**config.mk**
```make
export PLATFORM = ihp-sg13g2
export DESIGN_NAME = mld_15_7_type2_decoder
export DESIGN_NICKNAME = d
export VERILOG_FILES = /design/src/rtl/mld_15_7_type2_decoder.sv
export SDC_FILE = /design/constraint.sdc
export NUM_CORES = 1
export LEC_CHECK = 0
export BUFFER_PORTS_ARGS = -buffer_cell sg13g2_buf_4
export CAP_MARGIN = 10
export CORE_UTILIZATION = 53
export DETAILED_ROUTE_END_ITERATION = 6
export GPL_ROUTABILITY_DRIVEN = 0
export HOLD_SLACK_MARGIN = 0.06
export MAX_ROUTING_LAYER = Metal4
export PLACE_DENSITY = 0.81
export RECOVER_POWER = 25
export SLEW_MARGIN = 20
export SYNTH_ARGS = -nofsm -noshare
export SYNTH_HDL_FRONTEND = slang
export SYNTH_SLANG_ARGS = --single-unit
```
**constraint.sdc**
```tcl
create_clock -name clk -period 1.1 [get_ports clk]
set_input_delay 0.055 -clock clk [delete_from_list [all_inputs] [get_ports clk]]
set_output_delay 0.055 -clock clk [all_outputs]
set_load 0.005 [all_outputs]
```
**src/rtl/mld_15_7_type2_decoder.sv**
```systemverilog
// rtl/mld_15_7_type2_decoder.sv - serial one-step majority-logic (Type II) decoder for the (15,7) cyclic code
module mld_15_7_type2_decoder #(
    parameter bit OUT_ALL = 1'b0
) (
    input  logic       clk,
    input  logic       reset,
    input  logic       in_bit,
    input  logic       in_valid,
    output logic       out_bit,
    output logic       out_valid,
    output logic       word_start,
    output logic       word_done,
    output logic [2:0] corr_count
);

    localparam logic [3:0] LAST_CNT = OUT_ALL ? 4'd14 : 4'd6;

    typedef enum logic {IDLE, DECODE} state_t;

    state_t      state_q, state_d;
    logic [14:0] ld_buf_q, ld_buf_d;
    logic [3:0]  load_cnt_q, load_cnt_d;
    logic [14:0] dec_buf_q, dec_buf_d;
    logic [3:0]  dec_cnt_q, dec_cnt_d;
    logic        out_bit_q, out_bit_d;
    logic        out_valid_q, out_valid_d;
    logic        word_start_q, word_start_d;
    logic        word_done_q, word_done_d;
    logic [2:0]  corr_q, corr_d;

    logic        a1, a2, a3, a4, maj, corrected;
    logic [2:0]  sum;

    always_comb begin
        a1        = dec_buf_q[7] ^ dec_buf_q[8]  ^ dec_buf_q[10] ^ dec_buf_q[14];
        a2        = dec_buf_q[3] ^ dec_buf_q[11] ^ dec_buf_q[12] ^ dec_buf_q[14];
        a3        = dec_buf_q[1] ^ dec_buf_q[5]  ^ dec_buf_q[13] ^ dec_buf_q[14];
        a4        = dec_buf_q[0] ^ dec_buf_q[2]  ^ dec_buf_q[6]  ^ dec_buf_q[14];
        sum       = {2'b00, a1} + {2'b00, a2} + {2'b00, a3} + {2'b00, a4};
        maj       = (sum >= 3'd3);
        corrected = dec_buf_q[14] ^ maj;
    end

    always_comb begin
        state_d      = state_q;
        ld_buf_d     = ld_buf_q;
        load_cnt_d   = load_cnt_q;
        dec_buf_d    = dec_buf_q;
        dec_cnt_d    = dec_cnt_q;
        out_bit_d    = out_bit_q;
        out_valid_d  = 1'b0;
        word_start_d = 1'b0;
        word_done_d  = 1'b0;
        corr_d       = corr_q;

        if (state_q == DECODE) begin
            out_bit_d    = corrected;
            out_valid_d  = 1'b1;
            word_start_d = (dec_cnt_q == 4'd0);
            corr_d       = ((dec_cnt_q == 4'd0) ? 3'd0 : corr_q) + {2'b00, maj};
            dec_buf_d    = {dec_buf_q[13:0], corrected};
            dec_cnt_d    = dec_cnt_q + 4'd1;
            if (dec_cnt_q == LAST_CNT) begin
                word_done_d = 1'b1;
                state_d     = IDLE;
            end
        end

        // A completed load wins over the decode rotation so a new word can start on the same edge.
        if (in_valid) begin
            ld_buf_d = {ld_buf_q[13:0], in_bit};
            if (load_cnt_q == 4'd14) begin
                dec_buf_d  = {ld_buf_q[13:0], in_bit};
                load_cnt_d = 4'd0;
                dec_cnt_d  = 4'd0;
                state_d    = DECODE;
            end else begin
                load_cnt_d = load_cnt_q + 4'd1;
            end
        end
    end

    always_ff @(posedge clk or negedge reset) begin
        if (!reset) begin
            state_q      <= IDLE;
            ld_buf_q     <= '0;
            load_cnt_q   <= '0;
            dec_buf_q    <= '0;
            dec_cnt_q    <= '0;
            out_bit_q    <= 1'b0;
            out_valid_q  <= 1'b0;
            word_start_q <= 1'b0;
            word_done_q  <= 1'b0;
            corr_q       <= '0;
        end else begin
            state_q      <= state_d;
            ld_buf_q     <= ld_buf_d;
            load_cnt_q   <= load_cnt_d;
            dec_buf_q    <= dec_buf_d;
            dec_cnt_q    <= dec_cnt_d;
            out_bit_q    <= out_bit_d;
            out_valid_q  <= out_valid_d;
            word_start_q <= word_start_d;
            word_done_q  <= word_done_d;
            corr_q       <= corr_d;
        end
    end

    assign out_bit    = out_bit_q;
    assign out_valid  = out_valid_q;
    assign word_start = word_start_q;
    assign word_done  = word_done_q;
    assign corr_count = corr_q;

endmodule

```
== After elaboration in Yosys (flattened, before gate mapping) ==
Cells that the tools add are included.
Storage, ports and cells
  output and inout port bits: 7
  register bits: 45
  word-level logic and storage cells: 49
Operators by class
  order comparisons: 1
  add/subtract/negate cells: 6
  reductions and logical operators: 1
  bitwise logic cells: 13
  equal/unequal tests: 2
  mux-type cells: 16
Operators with widths (count)
  $mux W15: 3
  $mux W4: 4
  $xor A1 B1 Y1: 13
  $add A4 B1 Y4 const B: 2
  $mux W1: 8
  $add A3 B1 Y3: 2
  $eq A4 B3 Y1 const B: 1
  $eq A4 B4 Y1 const B: 1
  $logic_not A4 Y1: 1
  $add A2 B1 Y3: 1
  $ge A3 B2 Y1 const B: 1
  $mux W3: 1
  $add A1 B1 Y2: 1

== Longest topological paths before layout ==
Gate-level depths: netlist of the first run.
  word-level depth: 11
  mapped depth: 7
  depth with buffers taken out: 6

== Worst setup path after synthesis of the first run ==
No wires, ideal clock.
  kind: reg2reg
  start: register dec_buf_q[14]
  end: register corr_q[2] (netlist: corr_count[2])
  slack: -0.042 ns
  cell stages (with the launch flop): 8
  buffers on the path: 1
  library setup time: 0.120 ns
  period minus slack after synthesis: 1.142 ns
  data arrival time: 1.022 ns
  path through: dfrbpq_1 buf_8 xnor2_1 nand2b_1 a221oi_1 nor3_2 or4_2 nand3_1
On the way
  word-level cells in the longest chain between the ends: 6
  elaborated cells between the ends (all ways): 9
  those cells by class: 4 x add/sub; 1 x order compare; 4 x bitwise
RTL lines
  from (decl): RTL line 23  | logic [14:0] dec_buf_q, dec_buf_d;
  from (signal assigned): RTL line 99  | dec_buf_q <= dec_buf_d;
  $xor A1 B1 Y1 (on tied branches): RTL line 35, 36
  $add A1 B1 Y2: RTL line 39  | sum = {2'b00, a1} + {2'b00, a2} + {2'b00, a3} + {2'b00, a4};
  $add A2 B1 Y3: RTL line 39
  $add A3 B1 Y3 (*): RTL line 39
  $ge A3 B2 Y1 (*): RTL line 40  | maj = (sum >= 3'd3);
  $add A3 B1 Y3 (*): RTL line 60  | corr_d = ((dec_cnt_q == 4'd0) ? 3'd0 : corr_q) + {2'b00, maj};
  to (signal assigned): RTL line 105  | corr_q <= corr_d;
  to (decl): RTL line 29  | logic [2:0] corr_q, corr_d;
Every way passes the cells marked *; elsewhere a longest branch is shown, timed or not.
A chain may end at the register's enable or synchronous reset.

== Worst setup path in the final report of the first run ==
Ends and elaborated chain as after synthesis.

==> reports/results.txt, run 1 <==
CP Cell Sequence - xnor2_1 -> nand2b_1 -> a221oi_1 -> nor3_2 -> buf_1 -> o21ai_1 -> nand3_1
Slew headroom - 91.7%
most instantiated library cell after synthesis - dfrbpq_1
detailed-route wire length - 5180 um
root buffer cell - buf_4
Routed Antenna Nets - 0
TritonCTS Buffers - 9
unique cell type count in the Yosys netlist - 23
final core occ - 62.4%
PD cells - 1360 nW/um^2
max_cap viols - 0
Avg Inst Size Synth - 18.8 um^2
top cells by count, synth - dfrbpq_1, nand2_1, o21ai_1
Worst Max-Slew Pin Slew - 0.209 ns
Leak - 197 nW
Tightest Hold Check Type - register to register
via-per-instance ratio - 5.95
Finished Layout Cells - 259
Syn Inst Count - 205
Placed Area - 4180 um^2
VDD IR max - 8.79 mV
sequential area share after synthesis - 57.3%
ys flop type - dfrbpq_1
Design Area, Final - 4410 um^2
Setup-failing EPs final - 5
Worst Path Required - 1.20 ns
Iter 0 DRT Violations - 83
share of the clock period used by the worst path - 107%
top-area cell type share of the netlist area - 57.3%
Clock Path Buffers - 2
fmax - 852 MHz
RSZ-0062 raised after global routing - yes
Synth area leaders - dfrbpq_1, mux2_1, o21ai_1
Ys Warns - 1
die outline area - 14500 um^2
placed cells - 240
crit path kind - register to register
post-layout min period - 1.17 ns
count of final hold-check violations - 0
Final Skew - 0.00406 ns
Die Y - 120 um
Seq pwr share - 57.7%
port bufs - 10
final slew viol count - 0
Startpoint Class - register
Initial Util - 54.5%
Area Overhead vs Synth - 14.4%
number of global-route vias before repair - 1563
crit end category - register
clock sink count - 45
CP bufs+invs - 1
largest area contributor in the netlist - dfrbpq_1
Overall Power - 5.98 mW
largest net degree at the start of global routing - 9
Mapped Nets - 209
CP max stage delay - 0.22 ns
final worst slack - -0.0738 ns
via count - 1542
Clock Pin Slew Worst Setup and Hold Paths - 0.05 ns
H-tree depth - 3
Yosys reg bits - 45
worst skew pair latency - 0.23 ns
drc violations - 0
cell family with most CP delay - simple AND/OR/NAND/NOR gates
Routed WL per cell - 20.0 um
io pins - 11
Total GRT Usage - 7.63%
die width - 120 um
TritonCTS clock tree - built
antenna violations before repair - 0
max-fanout violation count - 0
Sw Pwr - 1.60 mW
Hold WS - 0.290 ns
Logic pwr share - 31.4%
crit path max fanout - 6
Final nets - 262
failing checks - setup timing
Sw Ratio - 26.7%
cell-internal power - 4.39 mW
num rows - 22
reg2reg setup slack - -0.07 ns
TAP cells - 0
critical path's slowest cell - dfrbpq_2
Critical Path AT - 1.28 ns
detailed placement HPWL - 3760 um
Clk pwr share - 11.0%
global-route wire length before repair - 8780 um
antenna diode count - 0
outcome - finished with violations
grt ovf - 0
Synth Cell Area - 3850 um^2
DRT Pass-1 Iters - 4
share of cells above drive strength 1 - 10.0%
core region area - 7070 um^2
==> power groups by stage <==
stage / sequential, mW / combinational [mW] / clock, mW
3_3_place_gp: 3.46 / 1.75 / 0
3_5_place_dp: 3.48 / 1.82 / 0
4_1_cts: 3.46 / 1.87 / 0.671
5_1_grt: 3.51 / 2.13 / 0.733
6_report: 3.45 / 1.88 / 0.656
2_1_floorplan: 3.39 / 1.38 / 0
==> worst reg2reg max path, stage by stage, from the launching register on <==
cell      delay (ns)
dfrbpq_2        0.22
xnor2_1         0.16
nand2b_1        0.09
a221oi_1        0.19
nor3_2          0.10
buf_1           0.09
o21ai_1         0.10
nand3_1         0.10
==> stage by stage <==
stage | setup WS, ns | TNS, ns
finish | -0.0738 | -0.255
CTS | -0.0780 | -0.298
global route | -0.193 | -0.823
global placement | -0.0458 | -0.0876
floorplan | -0.0161 | -0.0161
detailed placement | -0.0984 | -0.346
==> cells in the final DEF, fill, tap and decap left out, drive strengths merged, types with 2 or more instances in the layout <==
cell type	Yosys	routed
xor2	4	4
a21oi	16	16
nand2b	6	6
dlygate4sd2	0	3
nor3	4	4
dfrbpq	45	45
nand3	7	7
a221oi	2	2
and2	16	16
mux2	14	14
nand2	23	23
nor2	11	11
a21o	2	2
o21ai	22	22
inv	3	6
dlygate4sd3	0	3
xnor2	13	13
or4	3	3
buf	11	56
==> layer usage <==
metal / track usage, % / vias to the layer above / routed length (um)
Metal1: - / 843 / -
Metal2: 13.8 / 683 / 2870
Metal3: 8.67 / 16 / 2270
Metal4: 0.0660 / 0 / 47
Metal5: - / - / 0
==> cell type report <==
| cell class | instances | area, um^2 |
|---|---|---|
| Clock buffer | 9 | 131 |
| Clock inverter | 3 | 16.3 |
| Fill cell | 336 | 2660 |
| Inverter | 3 | 16.3 |
| Multi-Input combinational cell | 146 | 1540 |
| Sequential cell | 45 | 2210 |
| Timing Repair Buffer | 53 | 497 |
==> worst paths after layout <==
kind,depth (start not counted),endpoint,from
max in group asynchronous,4,dec_buf_q[12]$_DFF_PN0_,reset
min,2,dec_buf_q[14]$_DFF_PN0_,ld_buf_q[13]$_DFFE_PN0P_
min reg2reg,2,dec_buf_q[14]$_DFF_PN0_,ld_buf_q[13]$_DFFE_PN0P_
min in group asynchronous,2,dec_buf_q[0]$_DFF_PN0_,reset
max reg2reg,7,corr_count[2]$_DFFE_PN0P_,dec_buf_q[14]$_DFF_PN0_
max,7,corr_count[2]$_DFFE_PN0P_,dec_buf_q[14]$_DFF_PN0_
==> kinds of logic (layout without fill, tap and decap cells) <==
family,count (synthesis),after routing,share of synthesized area (%)
AND/OR/NAND/NOR,73,73,16.4
flip-flops,45,45,57.3
AO/OA/AOI/OAI,42,42,10.4
XOR/XNOR,17,17,6.41
multiplexers,14,14,6.60
buffers and inverters,14,68,2.92
==> registers in the layout, summed over array words and instances, names as in the netlist, 3 cells and up <==
| register | cells |
|---|---|
| dec_cnt_q | 4 |
| corr_count | 3 |
| load_cnt_q | 4 |
| dec_buf_q | 15 |
| ld_buf_q | 14 |
==> what timing repair did <==
item,4_1_cts,5_1_grt
setup buffers,2,2
pin swaps,4,1
hold endpoints to repair,7,0
resized for setup,2,2
hold buffers,3,0
setup endpoints to repair,5,8
Note: power is estimated with default switching activity, not from simulation.
==> inputs of run 2 (changes only) <==
--- a/config.mk
+++ b/config.mk
@@ -5,14 +5,14 @@
 export SDC_FILE = /design/constraint.sdc
 export NUM_CORES = 1
 export LEC_CHECK = 0
-export BUFFER_PORTS_ARGS = -buffer_cell sg13g2_buf_4
 export CAP_MARGIN = 10
-export CORE_UTILIZATION = 53
+export CORE_UTILIZATION = 55
 export DETAILED_ROUTE_END_ITERATION = 6
+export DONT_BUFFER_PORTS = 1
 export GPL_ROUTABILITY_DRIVEN = 0
 export HOLD_SLACK_MARGIN = 0.06
 export MAX_ROUTING_LAYER = Metal4
-export PLACE_DENSITY = 0.81
+export PLACE_DENSITY = 0.82
 export RECOVER_POWER = 25
 export SLEW_MARGIN = 20
 export SYNTH_ARGS = -nofsm -noshare
==> constraint.sdc (replaced) <==
create_clock -name clk -period 0.9 [get_ports clk]
set_input_delay 0.045 -clock clk [delete_from_list [all_inputs] [get_ports clk]]
set_output_delay 0.045 -clock clk [all_outputs]
set_load 0.05 [all_outputs]
==> reports/results.txt, run 2 (synthesis results as in run 1) <==
RSZ-0062 raised after global routing - yes
num rows - 21 (-4.5%)
Clock Pin Slew Worst Setup and Hold Paths - 0.05 ns (about the same)
antenna violations before repair - 0 (unchanged)
final worst slack - -0.279 ns (-0.205 ns)
most frequent cells in the layout - dfrbpq_1, buf_1, o21ai_1
Total GRT Usage - 7.54% (-0.090 points)
clock sink count - 45 (unchanged)
Finished Layout Cells - 262 (+1.2%)
hold buffer count at cts - 6 (+3)
TAP cells - 0 (unchanged)
GR Util Metal3 - 8.14% (-0.54 points)
count of final hold-check violations - 45 (+45)
Clock Path Buffers - 2 (unchanged)
crit path kind - register to register
Worst Path Required - 0.99 ns (-0.21 ns)
Worst Max-Slew Pin Slew - 0.220 ns (+0.0109 ns)
Leak - 160 nW (-18%)
Startpoint Class - register
most common cell after layout, fill and taps aside - dfrbpq_1
post-layout min period - 1.18 ns (+0.00512 ns)
via-per-instance ratio - 5.95 (-0.12%)
TritonCTS Buffers - 9 (unchanged)
placed cells - 236 (-1.7%)
Design Area, Final - 4660 um^2 (+5.9%)
Clk pwr share - 10.5% (-0.5 points)
io pins - 11 (unchanged)
VDD IR max - 10.0 mV (+14%)
share of cells above drive strength 1 - 16.8% (+6.8 points)
# fillers - 267 (-21%)
via count - 1558 (+1.0%)
Initial Util - 58.4% (+3.9 points)
Slew headroom - 91.2% (-0.43 points)
PD cells - 1630 nW/um^2 (+20%)
final slew viol count - 0 (unchanged)
Seq pwr share - 55.4% (-2.3 points)
H-tree depth - 3 (unchanged)
Hold WS - -0.0854 ns (-0.376 ns)
busiest layer in global routing - Metal2
crit end category - register
drc violations - 0 (unchanged)
Sw Ratio - 28.1% (+1.4 points)
Routed Antenna Nets - 0 (unchanged)
crit path max fanout - 6 (unchanged)
Final Skew - 0.00964 ns (+0.00559 ns)
share of the clock period used by the worst path - 131% (+24 points)
port bufs - 0 (-10)
fmax - 848 MHz (-0.43%)
outcome - finished with violations
antenna diode count - 0 (unchanged)
max_cap viols - 0 (unchanged)
cell-internal power - 5.48 mW (+25%)
detailed-route wire length - 5810 um (+12%)
number of global-route vias before repair - 1506 (-3.6%)
detailed placement HPWL - 3590 um (-4.6%)
Logic pwr share - 34.0% (+2.6 points)
global routing usage on Metal2 - 14.3% (+0.47 points)
die outline area - 14100 um^2 (-2.6%)
global-route wire length before repair - 8570 um (-2.4%)
DRT Pass-1 Iters - 4 (unchanged)
Setup-failing EPs final - 18 (+13)
TritonCTS clock tree - built
Tightest Hold Check Type - primary input to async pin
Top reg by flops - dec_buf_q
Routed WL per cell - 22.2 um (+11%)
Die Y - 119 um (-1.3%)
worst skew pair latency - 0.23 ns (about the same)
Placed Area - 4090 um^2 (-2.1%)
root buffer cell - buf_4
number of flip-flops in the largest register - 15 (unchanged)
Overall Power - 7.62 mW (+27%)
Sw Pwr - 2.14 mW (+34%)
max-fanout violation count - 0 (unchanged)
Largest regs - dec_buf_q (15), ld_buf_q (14)
Iter 0 DRT Violations - 75 (-9.6%)
die width - 119 um (-1.3%)
Global Route Metal4 Usage - 0% (-0.066 points)
largest net degree at the start of global routing - 46 (+37)
core region area - 6590 um^2 (-6.7%)
Area Overhead vs Synth - 21.2%
Final nets - 265 (+1.1%)
failing checks - hold timing, setup timing
Critical Path AT - 1.27 ns (about the same)
final core occ - 70.8% (+8.4 points)
grt ovf - 0 (unchanged)
run 2: worst paths after layout:
path | start | to | slack [ns] | cells past startpoint
max | dec_buf_q[14]$_DFF_PN0_ | dec_buf_q[0]$_DFF_PN0_ | -0.28 | 6
min | reset | ld_buf_q[5]$_DFFE_PN0P_ | -0.09 | 0
max reg2reg | dec_buf_q[14]$_DFF_PN0_ | dec_buf_q[0]$_DFF_PN0_ | -0.28 | 6
min reg2reg | state_q$_DFF_PN0_ | out_valid$_DFF_PN0_ | 0.27 | 0
max in group asynchronous | reset | word_done$_DFF_PN0_ | 0.96 | 0
min in group clk | in_valid | load_cnt_q[2]$_DFFE_PN0P_ | 0.17 | 3
run 2: what timing repair did:
action	in CTS	in global routing
gates cloned	0	0
hold endpoints to repair	64	45
setup endpoints to repair	20	31
resized for setup	3	41
setup buffers	2	4
pin swaps	4	12
run 2: power groups by stage:
stage / registers (mW) / logic (mW) / clock network (mW)
2_1_floorplan: 4.25 / 1.69 / 0
5_1_grt: 4.30 / 2.90 / 0.899
3_5_place_dp: 4.22 / 2.37 / 0
6_report: 4.23 / 2.59 / 0.803
4_1_cts: 4.19 / 2.43 / 0.807
3_3_place_gp: 4.20 / 2.30 / 0
run 2: stage by stage:
stage	TNS [ns]	hold slack [ns]	worst slack, ns
final	-1.46	-0.0854	-0.279
after floorplan	-0.947	0.142	-0.215
after CTS	-5.09	-0.0797	-0.278
after global placement	-1.12	0.159	-0.238
after global routing	-2.68	-0.0947	-0.399
after detailed placement	-1.34	0.158	-0.281
run 2: routing by layer:
| layer | vias up | wire (um) |
|---|---|---|
| Metal1 | 848 | - |
| Metal2 | 676 | 3330 |
| Metal3 | 34 | 2350 |
| Metal4 | 0 | 133 |
| Metal5 | - | 0 |
run 2: final cells by class:
type	instances	area, um^2	area share [%]
Clock inverter	3	16.3	0.350
Multi-Input combinational cell	146	1590	34.1
Timing Repair Buffer	56	700	15.0
Clock buffer	9	131	2.80
Sequential cell	45	2210	47.4
Inverter	3	16.3	0.350
run 2: critical path: stages (launching register included):
cell,delay (ns)
dfrbpq_2,0.22
xnor2_1,0.11
xnor2_1,0.15
a221oi_1,0.12
nor3_2,0.18
xor2_1,0.13
a221oi_1,0.13
==> inputs of run 3 (changes only) <==
--- a/config.mk
+++ b/config.mk
@@ -6,6 +6,7 @@
 export NUM_CORES = 1
 export LEC_CHECK = 0
 export CAP_MARGIN = 10
+export CORE_ASPECT_RATIO = 1.5
 export CORE_UTILIZATION = 55
 export DETAILED_ROUTE_END_ITERATION = 6
 export DONT_BUFFER_PORTS = 1
==> reports/results.txt, run 3 (synthesis results as in run 1) <==
Routed Antenna Nets - 0 (unchanged)
num rows - 26 (+24%)
number of flip-flops in the largest register - 15 (unchanged)
CP Cell Sequence - xnor2_1 -> nand2b_1 -> a221oi_1 -> nor3_2 -> buf_1 -> or4_2 -> nand3_1
largest net degree at the start of global routing - 46 (unchanged)
TritonCTS Buffers - 9 (unchanged)
share of cells above drive strength 1 - 17.7% (+0.94 points)
reg2reg start - dec_buf_q[14]$_DFF_PN0_
H-tree depth - 3 (unchanged)
placed cells - 238 (+0.85%)
RSZ-0062 raised after global routing - yes
Multi-input gate area - 1580 um^2 (-0.57%)
max_cap viols - 0 (unchanged)
most frequent cells in the layout - dfrbpq_1, buf_1, o21ai_1
setup TNS - -2.25 ns (-0.785 ns)
worst skew pair latency - 0.23 ns (about the same)
Placed Area - 4100 um^2 (+0.31%)
VDD IR max - 8.95 mV (-11%)
via count - 1581 (+1.5%)
failing checks - hold timing, setup timing
antenna diode count - 0 (unchanged)
crit end category - register
FF-to-FF End - corr_count[2]$_DFFE_PN0P_
clock sink count - 45 (unchanged)
Top reg by flops - dec_buf_q
Tightest Hold Check Type - primary input to async pin
Post-Place Worst Slack - -0.331 ns (-0.0503 ns)
global-route wire length before repair - 9070 um (+5.9%)
Area Overhead vs Synth - 20.3%
detailed-route wire length - 6040 um (+3.8%)
hold buffer count at cts - 3 (-3)
final core occ - 69.6% (-1.2 points)
share of the clock period used by the worst path - 134% (+3.0 points)
grt ovf - 0 (unchanged)
critical path's slowest cell - dfrbpq_2
Design Area, Final - 4630 um^2 (-0.74%)
core region area - 6650 um^2 (+0.91%)
Largest regs - dec_buf_q (15), ld_buf_q (14)
PD cells - 1680 nW/um^2 (+2.8%)
Final Skew - 0.00843 ns (-0.00121 ns)
Iter 0 DRT Violations - 87 (+16%)
post-layout min period - 1.21 ns (+0.0274 ns)
outcome - finished with violations
via-per-instance ratio - 5.97 (+0.33%)
DRT Pass-1 Iters - 4 (unchanged)
Worst Path Required - 1.00 ns (about the same)
reg2reg setup slack - -0.31 ns (-0.03 ns)
Routed WL per cell - 22.8 um (+2.6%)
fmax - 829 MHz (-2.3%)
Clock Path Buffers - 2 (unchanged)
root buffer cell - buf_4
Metal3 Wirelength - 2130 um (-9.7%)
Final nets - 268 (+1.1%)
Setup-failing EPs final - 20 (+2)
Critical Path AT - 1.31 ns (+0.04 ns)
Overall Power - 7.78 mW (+2.1%)
die outline area - 14200 um^2 (+0.86%)
Metal4 routed wirelength - 154 um (+16%)
wl on Metal2 - 3760 um (+13%)
crit path max fanout - 6 (unchanged)
die width - 103 um (-13%)
Clock Pin Slew Worst Setup and Hold Paths - 0.05 ns (about the same)
Startpoint Class - register
detailed placement HPWL - 3730 um (+3.8%)
port bufs - 0 (unchanged)
# fillers - 300 (+12%)
drc violations - 0 (unchanged)
count of final hold-check violations - 45 (unchanged)
TritonCTS clock tree - built
Finished Layout Cells - 265 (+1.1%)
max-fanout violation count - 0 (unchanged)
crit path kind - register to register
Leak - 161 nW (+0.22%)
Slew headroom - 91.3% (about the same)
CP max stage delay - 0.23 ns (about the same)
most common cell after layout, fill and taps aside - dfrbpq_1
number of global-route vias before repair - 1499 (-0.46%)
final slew viol count - 0 (unchanged)
Initial Util - 57.9% (-0.53 points)
worst reg2reg path depth - 7 (+1)
io pins - 11 (unchanged)
Reg area - 2210 um^2 (about the same)
antenna violations before repair - 0 (unchanged)
final worst slack - -0.306 ns (-0.0274 ns)
Die Y - 137 um (+16%)
Hold WS - -0.0822 ns (+0.00321 ns)
TAP cells - 0 (unchanged)
Total GRT Usage - 7.95% (+0.41 points)
Worst Max-Slew Pin Slew - 0.218 ns (-0.00158 ns)
[run 3: final cells by class]
class | instances | share of cell area, %
Clock inverter | 3 | 0.353
Timing Repair Buffer | 59 | 14.6
Sequential cell | 45 | 47.7
Inverter | 3 | 0.353
Multi-Input combinational cell | 146 | 34.1
Clock buffer | 9 | 2.82
[run 3: timing repair]
item                       4_1_cts  5_1_grt
setup buffers                    4        5
setup endpoints to repair       14       32
gates resized for setup          4       37
pin swaps                        7        7
hold endpoints to repair        64       45
[run 3: worst max-delay path by stage]
stage,slack [ns],from,end,cells after the start
6_report,-0.31,dec_buf_q[14]$_DFF_PN0_,corr_count[2]$_DFFE_PN0P_,7
5_1_grt,-0.38,dec_buf_q[10]$_DFF_PN0_,corr_count[2]$_DFFE_PN0P_,9
4_1_cts,-0.30,dec_buf_q[14]$_DFF_PN0_,dec_buf_q[0]$_DFF_PN0_,6
3_5_place_dp,-0.33,dec_buf_q[14]$_DFF_PN0_,dec_buf_q[0]$_DFF_PN0_,6
3_3_place_gp,-0.26,dec_buf_q[14]$_DFF_PN0_,dec_buf_q[0]$_DFF_PN0_,6
2_1_floorplan,-0.22,dec_buf_q[14]$_DFF_PN0_,corr_count[2]$_DFFE_PN0P_,7
[run 3: power by group]
part           internal [mW]  switching [mW]  total, mW
clock network          0.377           0.420      0.797
logic                   1.37            1.41       2.78
registers               3.82           0.386       4.20
total                   5.57            2.21       7.78
[run 3: critical path: cells and delay by family (launching register included)]
kind / cells / cell delay (ns)
AND/OR/NAND/NOR: 4 / 0.44
flip-flops: 1 / 0.23
AO/OA/AOI/OAI: 1 / 0.17
XOR/XNOR: 1 / 0.16
buffers and inverters: 1 / 0.08
[run 3: routing by layer]
| metal | GRT usage [%] | up-vias | part of all wire (%) |
|---|---|---|---|
| Metal4 | 0 | 0 | 2.6 |
| Metal3 | 7.24 | 28 | 35 |
| Metal1 | - | 855 | - |
| Metal5 | - | - | 0 |
| Metal2 | 16.9 | 698 | 62 |
